`src/rtl/tinycore_pkg.sv`:
```
// Shared tinycore definitions: fetch FSM state encoding, instruction width
// and instruction field positions used by both fetch and execute.
package tinycore_pkg;

  typedef enum logic [1:0] {
    S_REQ_HI = 2'd0,
    S_REQ_LO = 2'd1,
    S_CAP    = 2'd2,
    S_HOLD   = 2'd3
  } state_t;

  localparam int DATA_SZ_DEF = 8;
  localparam int INSTR_SZ    = 2 * DATA_SZ_DEF;

  localparam int OPC_MSB = 15;
  localparam int OPC_LSB = 12;
  localparam int RD_MSB  = 11;
  localparam int RD_LSB  = 8;

  function automatic logic [3:0] opcode_of(input logic [INSTR_SZ-1:0] instr);
    return instr[OPC_MSB:OPC_LSB];
  endfunction

  function automatic logic [3:0] rd_of(input logic [INSTR_SZ-1:0] instr);
    return instr[RD_MSB:RD_LSB];
  endfunction

endpackage

```
`src/rtl/tinycore_fetch_buf.sv`:
```
// One-entry skid buffer with valid/ready on both sides; only exists when
// TINYCORE_FETCH_PREFETCH_EN is defined. A push and a pop may share a cycle.
`ifdef TINYCORE_FETCH_PREFETCH_EN
module tinycore_fetch_buf #(
  parameter int W = 24
) (
  input  logic         clk,
  input  logic         reset,
  input  logic         flush,
  input  logic         in_valid,
  output logic         in_ready,
  input  logic [W-1:0] in_data,
  output logic         out_valid,
  input  logic         out_ready,
  output logic [W-1:0] out_data
);

  logic         r_full;
  logic [W-1:0] r_data;
  logic         w_push;

  assign in_ready  = !r_full | out_ready;
  assign w_push    = in_valid & in_ready;
  assign out_valid = r_full;
  assign out_data  = r_data;

  always_ff @(posedge clk) begin
    if (reset | flush)
      r_full <= 1'b0;
    else if (w_push)
      r_full <= 1'b1;
    else if (out_ready)
      r_full <= 1'b0;
  end

  always_ff @(posedge clk) begin
    if (w_push)
      r_data <= in_data;
  end

endmodule
`endif

```
`src/rtl/tinycore_fetch.sv`:
```
// tinycore fetch stage: two byte reads per instruction, valid/ready hand-off,
// redirect flush. TINYCORE_FETCH_PREFETCH_EN adds a one-entry prefetch buffer.
module tinycore_fetch
  import tinycore_pkg::*;
#(
  parameter int                 ADDR_SZ  = 8,
  parameter int                 DATA_SZ  = 8,
  parameter logic [ADDR_SZ-1:0] RESET_PC = '0
) (
  input  logic                 clk,
  input  logic                 reset,
  input  logic [DATA_SZ-1:0]   data_i,
  output logic [ADDR_SZ-1:0]   addr,
  output logic [2*DATA_SZ-1:0] instr_o,
  output logic [ADDR_SZ-1:0]   instr_pc_o,
  output logic                 instr_valid_o,
  input  logic                 instr_ready_i,
  input  logic                 redirect_i,
  input  logic [ADDR_SZ-1:0]   redirect_pc_i
);

  localparam int IW = 2 * DATA_SZ;

  state_t             r_state;
  state_t             w_state_nxt;
  logic [ADDR_SZ-1:0] r_pc;
  logic [DATA_SZ-1:0] r_hi;
  logic [IW-1:0]      r_instr;
  logic [ADDR_SZ-1:0] r_ipc;
  logic               r_valid;
  logic               w_pc_inc;
  logic               w_hi_load;
  logic               w_cap;
  logic               w_accept;
  logic [IW-1:0]      w_word;
  logic [ADDR_SZ-1:0] w_word_pc;

  assign addr          = r_pc;
  assign instr_o       = r_instr;
  assign instr_pc_o    = r_ipc;
  assign instr_valid_o = r_valid;

  assign w_accept  = r_valid & instr_ready_i;
  assign w_cap     = (r_state == S_CAP);
  assign w_word    = {r_hi, data_i};
  // pc has already stepped past both bytes when the low byte lands
  assign w_word_pc = r_pc - ADDR_SZ'(2);

  always_ff @(posedge clk) begin
    if (reset)
      r_state <= S_REQ_HI;
    else
      r_state <= w_state_nxt;
  end

  always_ff @(posedge clk) begin
    if (reset)
      r_pc <= RESET_PC;
    else if (redirect_i)
      r_pc <= redirect_pc_i;
    else if (w_pc_inc)
      r_pc <= r_pc + ADDR_SZ'(1);
  end

  always_ff @(posedge clk) begin
    if (w_hi_load)
      r_hi <= data_i;
  end

`ifdef TINYCORE_FETCH_PREFETCH_EN
  logic                    w_buf_vld;
  logic                    w_buf_in_rdy;
  logic                    w_out_load;
  logic                    w_direct;
  logic                    w_word_taken;
  logic                    w_start;
  logic [1:0]              w_cnt_after;
  logic [IW+ADDR_SZ-1:0]   w_buf_dout;

  assign w_out_load   = !r_valid | w_accept;
  assign w_direct     = w_cap & w_out_load & !w_buf_vld;
  assign w_word_taken = w_direct | w_buf_in_rdy;
  // A new fetch may start only if a slot is guaranteed when its word lands
  assign w_cnt_after  = 2'(r_valid) + 2'(w_buf_vld) + 2'(w_cap) - 2'(w_accept);
  assign w_start      = (w_cnt_after < 2'd2);

  tinycore_fetch_buf #(
    .W(IW + ADDR_SZ)
  ) u_buf (
    .clk      (clk),
    .reset    (reset),
    .flush    (redirect_i),
    .in_valid (w_cap & !w_direct),
    .in_ready (w_buf_in_rdy),
    .in_data  ({w_word, w_word_pc}),
    .out_valid(w_buf_vld),
    .out_ready(w_out_load),
    .out_data (w_buf_dout)
  );

  always_comb begin
    w_state_nxt = r_state;
    if (redirect_i) begin
      w_state_nxt = S_REQ_HI;
    end else begin
      case (r_state)
        S_REQ_HI: if (w_start) w_state_nxt = S_REQ_LO;
        S_REQ_LO: w_state_nxt = S_CAP;
        S_CAP: begin
          if (!w_word_taken)
            w_state_nxt = S_CAP;
          else if (w_start)
            w_state_nxt = S_REQ_LO;
          else
            w_state_nxt = S_REQ_HI;
        end
        default:  w_state_nxt = S_REQ_HI;
      endcase
    end
  end

  // S_CAP doubles as the next instruction's S_REQ_HI when a slot is free
  always_comb begin
    w_pc_inc  = 1'b0;
    w_hi_load = 1'b0;
    case (r_state)
      S_REQ_HI: w_pc_inc = w_start;
      S_REQ_LO: begin
        w_pc_inc  = 1'b1;
        w_hi_load = 1'b1;
      end
      S_CAP:    w_pc_inc = w_start & w_word_taken;
      default:  w_pc_inc = 1'b0;
    endcase
  end

  always_ff @(posedge clk) begin
    if (reset) begin
      r_valid <= 1'b0;
      r_instr <= '0;
      r_ipc   <= '0;
    end else if (redirect_i) begin
      r_valid <= 1'b0;
    end else if (w_out_load) begin
      if (w_buf_vld) begin
        {r_instr, r_ipc} <= w_buf_dout;
        r_valid          <= 1'b1;
      end else if (w_cap) begin
        r_instr <= w_word;
        r_ipc   <= w_word_pc;
        r_valid <= 1'b1;
      end else begin
        r_valid <= 1'b0;
      end
    end
  end
`else
  always_comb begin
    w_state_nxt = r_state;
    if (redirect_i) begin
      w_state_nxt = S_REQ_HI;
    end else begin
      case (r_state)
        S_REQ_HI: w_state_nxt = S_REQ_LO;
        S_REQ_LO: w_state_nxt = S_CAP;
        S_CAP:    w_state_nxt = S_HOLD;
        S_HOLD:   if (w_accept) w_state_nxt = S_REQ_HI;
        default:  w_state_nxt = S_REQ_HI;
      endcase
    end
  end

  always_comb begin
    w_pc_inc  = 1'b0;
    w_hi_load = 1'b0;
    case (r_state)
      S_REQ_HI: w_pc_inc = 1'b1;
      S_REQ_LO: begin
        w_pc_inc  = 1'b1;
        w_hi_load = 1'b1;
      end
      default:  w_pc_inc = 1'b0;
    endcase
  end

  always_ff @(posedge clk) begin
    if (reset) begin
      r_valid <= 1'b0;
      r_instr <= '0;
      r_ipc   <= '0;
    end else if (redirect_i) begin
      r_valid <= 1'b0;
    end else if (w_cap) begin
      r_instr <= w_word;
      r_ipc   <= w_word_pc;
      r_valid <= 1'b1;
    end else if (w_accept) begin
      r_valid <= 1'b0;
    end
  end
`endif

endmodule

```
`config.mk`:
```
export PLATFORM = asap7
export DESIGN_NAME = tinycore_fetch
export DESIGN_NICKNAME = d
export VERILOG_FILES = /design/src/rtl/tinycore_pkg.sv /design/src/rtl/tinycore_fetch_buf.sv /design/src/rtl/tinycore_fetch.sv
export SDC_FILE = /design/constraint.sdc
export NUM_CORES = 1
export LEC_CHECK = 0
export BUFFER_PORTS_ARGS = -buffer_cell BUFx4_ASAP7_75t_R
export CAP_MARGIN = 20
export CORE_UTILIZATION = 58
export CORNER = BC
export DETAILED_ROUTE_END_ITERATION = 7
export PLACE_DENSITY = 0.94
export SLEW_MARGIN = 0
export SYNTH_ARGS = -nofsm -noshare
export SYNTH_HDL_FRONTEND = slang
export SYNTH_HIERARCHICAL = 1
export SYNTH_MINIMUM_KEEP_SIZE = 0
export SYNTH_SLANG_ARGS = --single-unit
```
`constraint.sdc`:
```
# times in ps, capacitances in fF
create_clock -name clk -period 420 [get_ports clk]
set_clock_uncertainty 20 [all_clocks]
set_input_delay 21 -clock clk [delete_from_list [all_inputs] [get_ports clk]]
set_output_delay 21 -clock clk [all_outputs]
set_load 2 [all_outputs]
```
Word level (Yosys, flattened, before mapping)
Cells that the tools add are included.
{ "totals": {"out_inout_bits": 33, "word_cells": 28, "ff_bits": 43, "input_bits": 20, "mem_bits_ro": 0, "n_memories": 0, "latch_bits": 0, "mem_bits_rw": 0} }
{ "op_classes": {"n_mux": 8, "n_lt_le_gt_ge": 0, "bitwise": 2, "n_eq_ne": 4, "div_mod_pow": 0, "reduce_logical": 6, "shifts": 0, "add_sub_neg": 2, "multipliers": 0} }
{ "ops": {"columns": ["op", "count"], "rows": [
  ["8-bit 2-to-1 mux", 2],
  ["8-bit by 1-bit adder with 8-bit output (second input constant)", 1],
  ["2-bit one-hot mux with 4 select lines", 1],
  ["8-bit by 2-bit subtractor with 8-bit output (second input constant)", 1],
  ["2-bit == test (second input constant)", 2],
  ["1-bit 2-to-1 mux", 4],
  ["2-bit nonzero test", 2],
  ["2-bit OR reduction", 2],
  ["2-bit by 1-bit == test with 1-bit output (second input constant)", 1],
  ["2-bit zero test", 1],
  ["2-bit 2-to-1 mux", 1],
  ["2-bit inequality test (second input constant)", 1],
  ["2-bit AND reduction", 1],
  ["1-bit bitwise AND", 1],
  ["1-bit inverter", 1]
]} }

Logic depth before layout (Yosys ltp)
Gate-level depths: netlist of run 1.
{ "depth": {"word_depth": 5, "depth_mapped": 6} }

Worst setup path after synthesis of run 1
No wires, ideal clock.
{ "synth_timing": {"path_type": "register -> register", "from": "reg r_pc[2], in the netlist addr[2]", "to": "reg r_pc[7], in the netlist addr[7]", "path_stages_with_launch": 7, "arrival_ps": 157.8, "period_less_slack_ps": 193.0, "setup_slack_ps": 227.0, "required_time_ps": 384.7, "n_path_buf": 2, "path_cell_list": "DFFHQNx1 BUFx6f OR5x1 BUFx6f NOR3x2 AND5x1 AO221x2"} }
{ "synth_via": {"elab_chain_len": 3} }
{ "synth_lines": {"columns": ["element", "line", "text"], "rows": [
  ["start: declaration", "tinycore_fetch.sv:26", "logic [ADDR_SZ-1:0] r_pc;"],
  ["start signal: assignment", "tinycore_fetch.sv:60", "r_pc <= redirect_pc_i;"],
  ["start signal: assignment", "tinycore_fetch.sv:62", "r_pc <= r_pc + ADDR_SZ'(1);"],
  ["8-bit by 1-bit adder with 8-bit output", "tinycore_fetch.sv:62", null],
  ["8-bit 2-to-1 mux", "tinycore_fetch.sv:61", "else if (w_pc_inc)"],
  ["8-bit 2-to-1 mux", "tinycore_fetch.sv:59", "else if (redirect_i)"]
]} }
No other way between the ends. The select of a mux whose other input is x is not followed.
A chain may end at the register's enable or synchronous reset.

Final worst setup path of run 1
{ "layout_timing": {"from": "reg r_state[1]", "to": "reg r_ipc[6], in the netlist instr_pc_o[6]"} }
{ "layout_via": {"elab_chain_len": 2} }
{ "layout_lines": {"columns": ["element", "line", "text"], "rows": [
  ["start: declaration", "tinycore_fetch.sv:24", "state_t r_state;"],
  ["start signal: assignment", "tinycore_fetch.sv:53", "r_state <= w_state_nxt;"],
  ["2-bit == test", "tinycore_fetch.sv:44", "assign w_cap = (r_state == S_CAP);"],
  ["2-bit AND reduction (no source line)", null, null],
  ["end signal: assignment", "tinycore_fetch.sv:195", "r_ipc <= w_word_pc;"],
  ["end: declaration", "tinycore_fetch.sv:29", "logic [ADDR_SZ-1:0] r_ipc;"]
]} }
No other way between the ends.

==> results of run 1 <==
-- critical path, delay by kind of cell, from the launching register on --
kind / cells / cell delay, ps
flops: 1 / 61
compound gates: 1 / 18
simple gates: 2 / 119
buf+inv: 1 / 23
-- metal layers --
layer	wire length, microns	GRT usage	share of wire	vias to the layer above
M6	0	0	0	0
M4	65	0.03309	0.11	40
M7	0	0	0	-
M2	204	0.2007	0.35	1166
M1	-	-	-	898
M5	26	0.02976	0.045	0
M3	287	0.1891	0.49	155
-- flip-flops by register name, indices dropped and copies added (netlist names) --
signal	cells
addr	8
instr_o	16
instr_pc_o	8
instr_valid_o	1
r_state	2
r_hi	8
-- cell families after synthesis --
kind of cell	synth area share
DFF	0.4304
xor gates and xnor gates	0.02753
and+or+nand+nor	0.2207
AOI/OAI and AO/OA	0.2097
buffers and inverters	0.1116
-- stage by stage --
step	hold slack [ps]	setup WS, ps	total power, mW	instance area, sq um
final	2.941	165.4	0.3284	38.21
after global routing	2.425	157.6	0.3344	38.21
after floorplan	3.931	227.0	0.2207	29.13
after detailed placement	18.90	168.5	0.2346	34.45
after CTS	2.344	166.3	0.3270	38.21
after global placement	18.66	170.8	0.2339	34.45
-- cell usage in the layout, fill, tap and decap left out, drive strengths merged --
cell type  netlist  layout
BUF             16      99
DFFHQN          43      43
INV             40      42
NAND2           25      25
OA211           22      22
OA21            16      16
OR2             10      10
AND2             8       8
OR3              7       7
AND3             6       6
NOR2             6       6
XNOR2            4       4
AO21             3       3
AOI21            3       3
AO22             2       2
OA31             2       2
AND5             2       2
AO221            2       2
AND4             1       1
NAND3            1       1
AO32             1       1
XOR2             1       1
OR5              1       1
AOI211           1       1
NOR3             1       1
OR4              1       1
-- how the worst min path moves through the flow --
stage,to,slack [ps],cells past startpoint
after floorplan,addr[1],4,2
final,r_hi[1],3,4
after CTS,r_hi[6],2,4
after global placement,addr[4],19,2
after global routing,r_hi[5],2,4
after detailed placement,addr[4],19,2
-- where the power goes --
part,switching (mW),internal [mW],leakage [nW],total [mW]
Clock,0.0542,0.0360,0.576,0.0902
Combinational,0.0243,0.0377,17.7,0.0620
Sequential,0.00977,0.166,6.89,0.176
Total,0.0883,0.240,25.2,0.328
-- final cells by class --
cell class,instances,area [sq um]
multi-input combinational,126,13.34
sequential,43,12.54
fill,212,9.171
timing repair buffer,93,8.296
inverter,40,1.808
tap,50,1.458
clock buffer,6,0.5978
clock inverter,2,0.1750
-- what timing repair did --
item | CTS | global route
setup buffers | 0 | 0
resized for setup | 0 | 0
hold buffers | 41 | 0
hold endpoints to repair | 20 | 0
==> flow_summary.toml, run 1 <==
[detailed_routing]
antenna_left = 0
first_iter_violations = 31
drc_errors = 0
routedWlPerCell_microns = 1.622
wirelength_microns = 584
first_pass_iters = 2
vias = 2259
vias_per_cell = 6.275

[grt]
grtUsageTotal = 0.09322
globalRoute.totalOverflow = 0
grt_pass1_vias = 2111
grt_pass1_wl_microns = 959
grt_max_degree = 32

[run_status]
status = "complete, no violations"

[floorplan]
die_h_microns = 9.087
coreArea_sq_um = 47.39
ioPinCount = 53
die_x_microns = 9.087
rows = 25
initial_core_util = 0.6148
die-area_sq_um = 82.57

[worst_setup_path]
r2r_setup_slack_ps = 165
crit_chain = "INVx4 > AND3x1 > AND2x2 > AO32x1"
r2r_cells = 4
endpoint = "instr_pc_o[6]"
cp_slowest_cell = "AND3x1"
critPathRequiredTime_ps = 432
start_kind = "flip-flop"
end_kind = "flip-flop"
cp_slowest_stage_delay_ps = 86
r2r-start = "r_state[1]"
crit_arrival_ps = 266
critPathMaxFanout = 31
crit_start = "r_state[1]"
r2r-end = "instr_pc_o[6]"
crit_type = "flip-flop to flip-flop"

[synth]
synth_most_common_cell = "DFFHQNx1"
yosysSeqAreaShare = 0.4304
synth_top_cell_area_share = 0.4304
mappedNetlistArea_sq_um = 29.13
avgSynthCellArea_sq_um = 0.1295
async_flop_share = 0
yosysWarnings = 32
synth_ff_type = "DFFHQNx1"
ys_ff_latch = 43
synth_largest_area_cell = "DFFHQNx1"
synth_commonest_cells = "DFFHQNx1, INVx1, NAND2x1, OA211x2, OA21x2"
synth_nets = 245
synth_cells = 225
synth_cell_types = 32
synth_area_leaders = "DFFHQNx1, OA211x2, NAND2x1"

[sta]
worst_slew_pin_slew_ps = 170.5
setup_viol = 0
max-slew-margin-rel = 0.4671
max_freq_mhz = 3928
finalCritPeriodShare = 0.6062
fin_setup_tns_ps = 0
fin_crit_ps = 254.6
hold_viol_final = 0
slew_viol_final = 0
rsz0062_at_grt = "false"

[finish]
finalNonFillerCells = 360
num-nets-final = 329
syn2layout_area_growth_pct = 31.18
diodes = 0
post-route-util = 0.8065
drive_gt1_frac = 0.5419

[clock_network]
cts-buffers-inserted = 5
cts_root_buffer = "BUFx2"
clock_sinks = 43
cts_tree = "built"
clk_latency_ps = 41
htreeDepth = 2
cts_max_path_buffers = 2
path_clk_slew_ps = 32

[placement]
gp_congestion = 0.4931
port-buffer-count = 52
placed_cells = 311
dp_hpwl_microns = 364.6

[worst_hold_path]
hp-start = "data_i[1]"
hold_path_class = "input pin to flip-flop"

[power]
p_per_area_mw_per_mm2 = 8595
ir_drop_uv = 2424
leakagePower_nw = 25.16

[flow_run]
maxCapViolCount = 0
No activity file was read; power rests on OpenSTA's default activity.
==> inputs of run 2 (changes only) <==
Settings changed: ABC_AREA set to 1, CORE_UTILIZATION 58 to 49, PLACE_DENSITY 0.94 to 0.85.
Clock period 420 ps to 220 ps, I/O delays scaled along.
==> run 2 against run 1 <==
  * Utilization is 11 points lower
  * Register-to-register slack worse by 150 ps
  * Clock power is 83% higher
  * Via count is 2.3% higher
  * Synthesized cell count is 0.44% lower
==> flow_summary.toml, run 2 <==
[grt]
grt_pass1_vias = 2288
grtUsageTotal = 0.07990
grt_pass1_wl_microns = 1010
globalRoute.totalOverflow = 0
grt_max_degree = 27

[finish]
num-nets-final = 351
stdcell_area_sq_um = 40.15
finalNonFillerCells = 387
drive_gt1_frac = 0.5227
mostFrequentLayoutCell = "BUFx2"
largest_reg_flops = 16
diodes = 0
mostFrequentLayoutCells = "BUFx2, BUFx4, DFFHQNx1"
syn2layout_area_growth_pct = 37.29

[synth]
synth-adder-area-share = 0
synth-simple-area-share = 0.1226
synth_largest_area_cell = "DFFHQNx1"
synth_ff_type = "DFFHQNx1"
synth_comb_area_leader = "compound AO/OA/AOI/OAI gates"
yosysSeqAreaShare = 0.4287
ys_ff_latch = 43
async_flop_share = 0
synth_cells = 224
synth_cell_types = 26
synth_top_cell_area_share = 0.4287
mappedNetlistArea_sq_um = 29.25
yosysWarnings = 32
synth_area_leaders = "DFFHQNx1, OA21x2, AOI21x1"
synth_nets = 244
synth_xor_area_frac = 0.02742
synth_commonest_cells = "DFFHQNx1, OA21x2, INVx1, NAND2x1, AOI21x1"
synth_most_common_cell = "DFFHQNx1"
synth_compound_area_frac = 0.3215
avgSynthCellArea_sq_um = 0.1306

[run_status]
status = "complete, no violations"

[clock_network]
clk_latency_ps = 41
cts_resized = 0
path_clk_slew_ps = 30
cts_hold_buf = 59
clock_sinks = 43
cts-buffers-inserted = 5
cts_root_buffer = "BUFx2"
cts_tree = "built"
cts_setup_buffers = 0
htreeDepth = 2
cts_max_path_buffers = 2

[power]
leakagePower_nw = 25.03
p_total_mw = 0.6613
ir_drop_uv = 4422
p_per_area_mw_per_mm2 = 16470

[sta]
fin_setup_tns_ps = 0
setup_viol = 0
hold_viol_final = 0
worst_slew_pin_slew_ps = 101.7
final.setup.worst_slack_ps = 20.36
slew_viol_final = 0
max-slew-margin-rel = 0.6821
fin_crit_ps = 199.6
finalCritPeriodShare = 0.9075
max_freq_mhz = 5009
rsz0062_at_grt = "false"

[flow_run]
maxCapViolCount = 0

[detailed_routing]
first_iter_violations = 52
drc_errors = 0
antenna_left = 0
wl_m2_microns = 216
routedWlPerCell_microns = 1.499
vias = 2311
wirelength_microns = 580
route.m4.wl_microns = 53
vias_per_cell = 5.972
first_pass_iters = 4
dr_wl_m3_microns = 284

[floorplan]
die-area_sq_um = 94.58
coreArea_sq_um = 57.97
ioPinCount = 53
die_x_microns = 9.725
die_h_microns = 9.725
rows = 28
initial_core_util = 0.5045

[worst_setup_path]
critPathMaxFanout = 5
cp_slowest_stage_delay_ps = 55
end_kind = "flip-flop"
critPathRequiredTime_ps = 233
cp_slowest_cell = "DFFHQNx1"
crit_type = "flip-flop to flip-flop"
path_buf_inv = 1
cp_top_family = "simple AND/OR/NAND/NOR gates"
crit_arrival_ps = 213
start_kind = "flip-flop"
crit_chain = "NOR2x1 > AND2x2 > NAND2x1 > XOR2x2 > AOI21x1 > BUFx2"

[worst_hold_path]
hold_path_class = "input pin to flip-flop"

[placement]
port-buffer-count = 52
place_area_sq_um = 35.15
place_ws_ps = 34.11
gp_congestion = 0.5051
placed_cells = 321
dp_hpwl_microns = 390.9
## run 2: cell types whose count changed after synthesis, sizes merged, moves of 4 or more
cell	delta
AND2	-6
AND3	-4
AO21	+11
AOI21	+17
AOI22	+4
OA21	+22
OA211	-19
OAI21	+6
OR2	-9
OR3	-7
## run 2: final timing paths
kind | start | endpoint | slack (ps) | depth (start not counted)
hold reg to reg | r_hi[0] | instr_o[8] | 16 | 1
setup / recovery | addr[1] | addr[4] | 20 | 6
setup reg to reg | addr[1] | addr[4] | 20 | 6
hold / removal | redirect_i | addr[6] | 3 | 5
## run 2: power by group
group / total [mW] / switching, mW / internal (mW)
combinational: 0.155 / 0.0640 / 0.0914
sequential: 0.341 / 0.0187 / 0.322
clock: 0.165 / 0.0995 / 0.0658
total: 0.661 / 0.182 / 0.479
## run 2: cell families (layout without fill, tap and decap cells)
family / Yosys count / count (layout)
XOR/XNOR: 5 / 5
buffers and inverters: 51 / 158
AO/OA/AOI/OAI: 87 / 87
flip-flops: 43 / 43
AND/OR/NAND/NOR: 38 / 38
## run 2: cell type report
class,count,area [sq um]
Multi-Input combinational cell,130,13.79
Tap cell,56,1.633
Clock inverter,1,0.1021
Inverter,38,1.706
Timing Repair Buffer,113,9.783
Clock buffer,6,0.5978
Fill cell,278,17.82
Sequential cell,43,12.54
## run 2: tightest hold or removal path: stages
cell	delay, ps
BUFx4	22
AOI22x1	9
BUFx2	13
AOI21x1	6
BUFx2	13
## run 2: metrics by stage
stage	util	hold WS, ps
detailed placement	0.6064	13.02
CTS	0.6927	0.6965
floorplan	-	-6.295
finish	0.6927	3.068
global route	0.6927	1.556
global placement	0.6064	12.20
## run 2: layer usage
metal,up-vias,global-route usage,part of all wire
M5,0,0.02946,0.043
M7,-,0,0
M6,0,0,0
M4,36,0.02741,0.091
M2,1206,0.1719,0.37
M1,934,-,-
M3,135,0.1592,0.49
==> inputs of run 3 (changes only) <==
Settings changed: CORE_UTILIZATION 49 to 58, PLACE_DENSITY 0.85 to 0.94.
Clock period 220 ps to 240 ps, I/O delays scaled along.
==> run 3 against run 2 <==
  * First-iteration DRC count is 67% lower
  * Wire length grew 3.6%
  * Maximum frequency is 0.80% higher
  * Critical endpoint unchanged
  * Highest routed layer unchanged
==> flow_summary.toml, run 3 (synthesis results as in run 2) <==
[run_status]
status = "complete, no violations"

[detailed_routing]
vias_per_cell = 6.081
route.m4.wl_microns = 63
drc_errors = 0
routedWlPerCell_microns = 1.565
dr_wl_m3_microns = 300
first_iter_violations = 17
first_pass_iters = 2
antenna_left = 0
vias = 2335
wl_m2_microns = 212
wirelength_microns = 601

[worst_setup_path]
r2r-end = "addr[4]"
critPathRequiredTime_ps = 256
crit_type = "flip-flop to flip-flop"
end_kind = "flip-flop"
r2r_cells = 6
start_kind = "flip-flop"
r2r-start = "addr[1]"
r2r_setup_slack_ps = 42
critPathMaxFanout = 5
crit_arrival_ps = 214

[sta]
setup_viol = 0
max_freq_mhz = 5049
finalCritPeriodShare = 0.8253
slew_viol_final = 0
hold_viol_final = 0
fin_crit_ps = 198.1
rsz0062_at_grt = "false"
worst_slew_pin_slew_ps = 100.3
max-slew-margin-rel = 0.6866
fin_setup_tns_ps = 0

[finish]
n_fill_cell = 206
drive_gt1_frac = 0.5241
syn2layout_area_growth_pct = 37.19
stdcell_area_sq_um = 40.12
mostFrequentLayoutCell = "BUFx2"
regArea_sq_um = 12.54
num-nets-final = 351
diodes = 0
largest_reg_flops = 16
multiInputGateArea_sq_um = 13.79
mostFrequentLayoutCells = "BUFx2, BUFx4, DFFHQNx1"
post-route-util = 0.8080
finalNonFillerCells = 384

[clock_network]
cts_tree = "built"
cts_root_buffer = "BUFx2"
clk_latency_ps = 41
cts-buffers-inserted = 5
cts_max_path_buffers = 2
cts_resized = 0
clock_sinks = 43
path_clk_slew_ps = 30
htreeDepth = 2

[power]
clkPwrFrac = 0.261
p_sw_mw = 0.1690
leakagePower_nw = 25.09
switching_share = 0.2739
p_int_mw = 0.4478
power.share.combinational = 0.232
ir_drop_uv = 3430
seq_power_share = 0.507
p_per_area_mw_per_mm2 = 15370

[floorplan]
die-area_sq_um = 82.83
ioPinCount = 53
die_h_microns = 9.101
initial_core_util = 0.5890
coreArea_sq_um = 49.66
die_x_microns = 9.101
rows = 26

[flow_run]
maxCapViolCount = 0

[grt]
use_m4 = 0.03905
grtUsageTotal = 0.09743
gr-max-usage-layer = "M2"
grt_pass1_vias = 2210
grt_max_degree = 27
grt_use_m2 = 0.2091
use_m3 = 0.1925
grt_pass1_wl_microns = 994
globalRoute.totalOverflow = 0

[placement]
dp_hpwl_microns = 375.2
place_area_sq_um = 35.04
gp_congestion = 0.5128
port-buffer-count = 52
placed_cells = 317

[worst_hold_path]
hp-start = "redirect_i"
min_to = "addr[2]"
hold_path_class = "input pin to flip-flop"
min_path_cells = 5
run 3: cell count changes in the layout (fill, tap and decap cells not counted), sizes merged:
cell,delta
BUF,+1
run 3: layout make-up:
cell class	count	area share
well taps	52	0.03779
clock inverters	1	0.001817
repair buffers	113	0.2438
multi-input cells	130	0.3438
inverters	38	0.04251
flip-flops and latches	43	0.3125
clock buffers	7	0.01781
run 3: repair_timing:
| action | CTS | global route |
|---|---|---|
| hold endpoints to repair | 38 | 0 |
| hold buffers | 59 | 0 |
| setup buffers | 0 | 0 |
run 3: per-layer routing:
layer,part of all wire,up-vias
M1,-,935
M2,0.35,1225
M3,0.50,140
M4,0.10,35
M5,0.040,0
M6,0,0
M7,0,-
run 3: how the worst max path moves through the flow:
stage / start / endpoint / slack (ps) / cells past startpoint
2_1_floorplan: r_state[1] / r_hi[5] / 64 / 7
3_3_place_gp: r_state[1] / instr_o[1] / 57 / 5
3_5_place_dp: r_state[1] / instr_o[7] / 54 / 5
4_1_cts: addr[1] / addr[4] / 46 / 6
5_1_grt: addr[1] / addr[4] / 38 / 6
6_report: addr[1] / addr[4] / 42 / 6
run 3: power groups by stage:
| stage | registers (mW) | logic, mW | clock network [mW] |
|---|---|---|---|
| after floorplan | 0.320 | 0.0858 | 0 |
| after global placement | 0.322 | 0.112 | 0 |
| after detailed placement | 0.323 | 0.113 | 0 |
| after CTS | 0.312 | 0.142 | 0.161 |
| after global routing | 0.314 | 0.149 | 0.168 |
| final | 0.313 | 0.143 | 0.161 |
run 3: through the flow:
step	worst slack, ps	hold WS [ps]	total power, mW
2_1_floorplan	64.20	-5.295	0.4060
5_1_grt	38.42	3.057	0.6306
3_5_place_dp	53.97	13.92	0.4356
4_1_cts	45.60	1.088	0.6149
6_report	41.94	3.036	0.6168
3_3_place_gp	56.64	13.23	0.4341
run 3: worst max-delay path, stage by stage (launching register included):
cell      delay, ps
DFFHQNx1         56
NOR2x1           28
AND2x2           28
NAND2x1          15
XOR2x2           24
AOI21x1           9
BUFx2            14
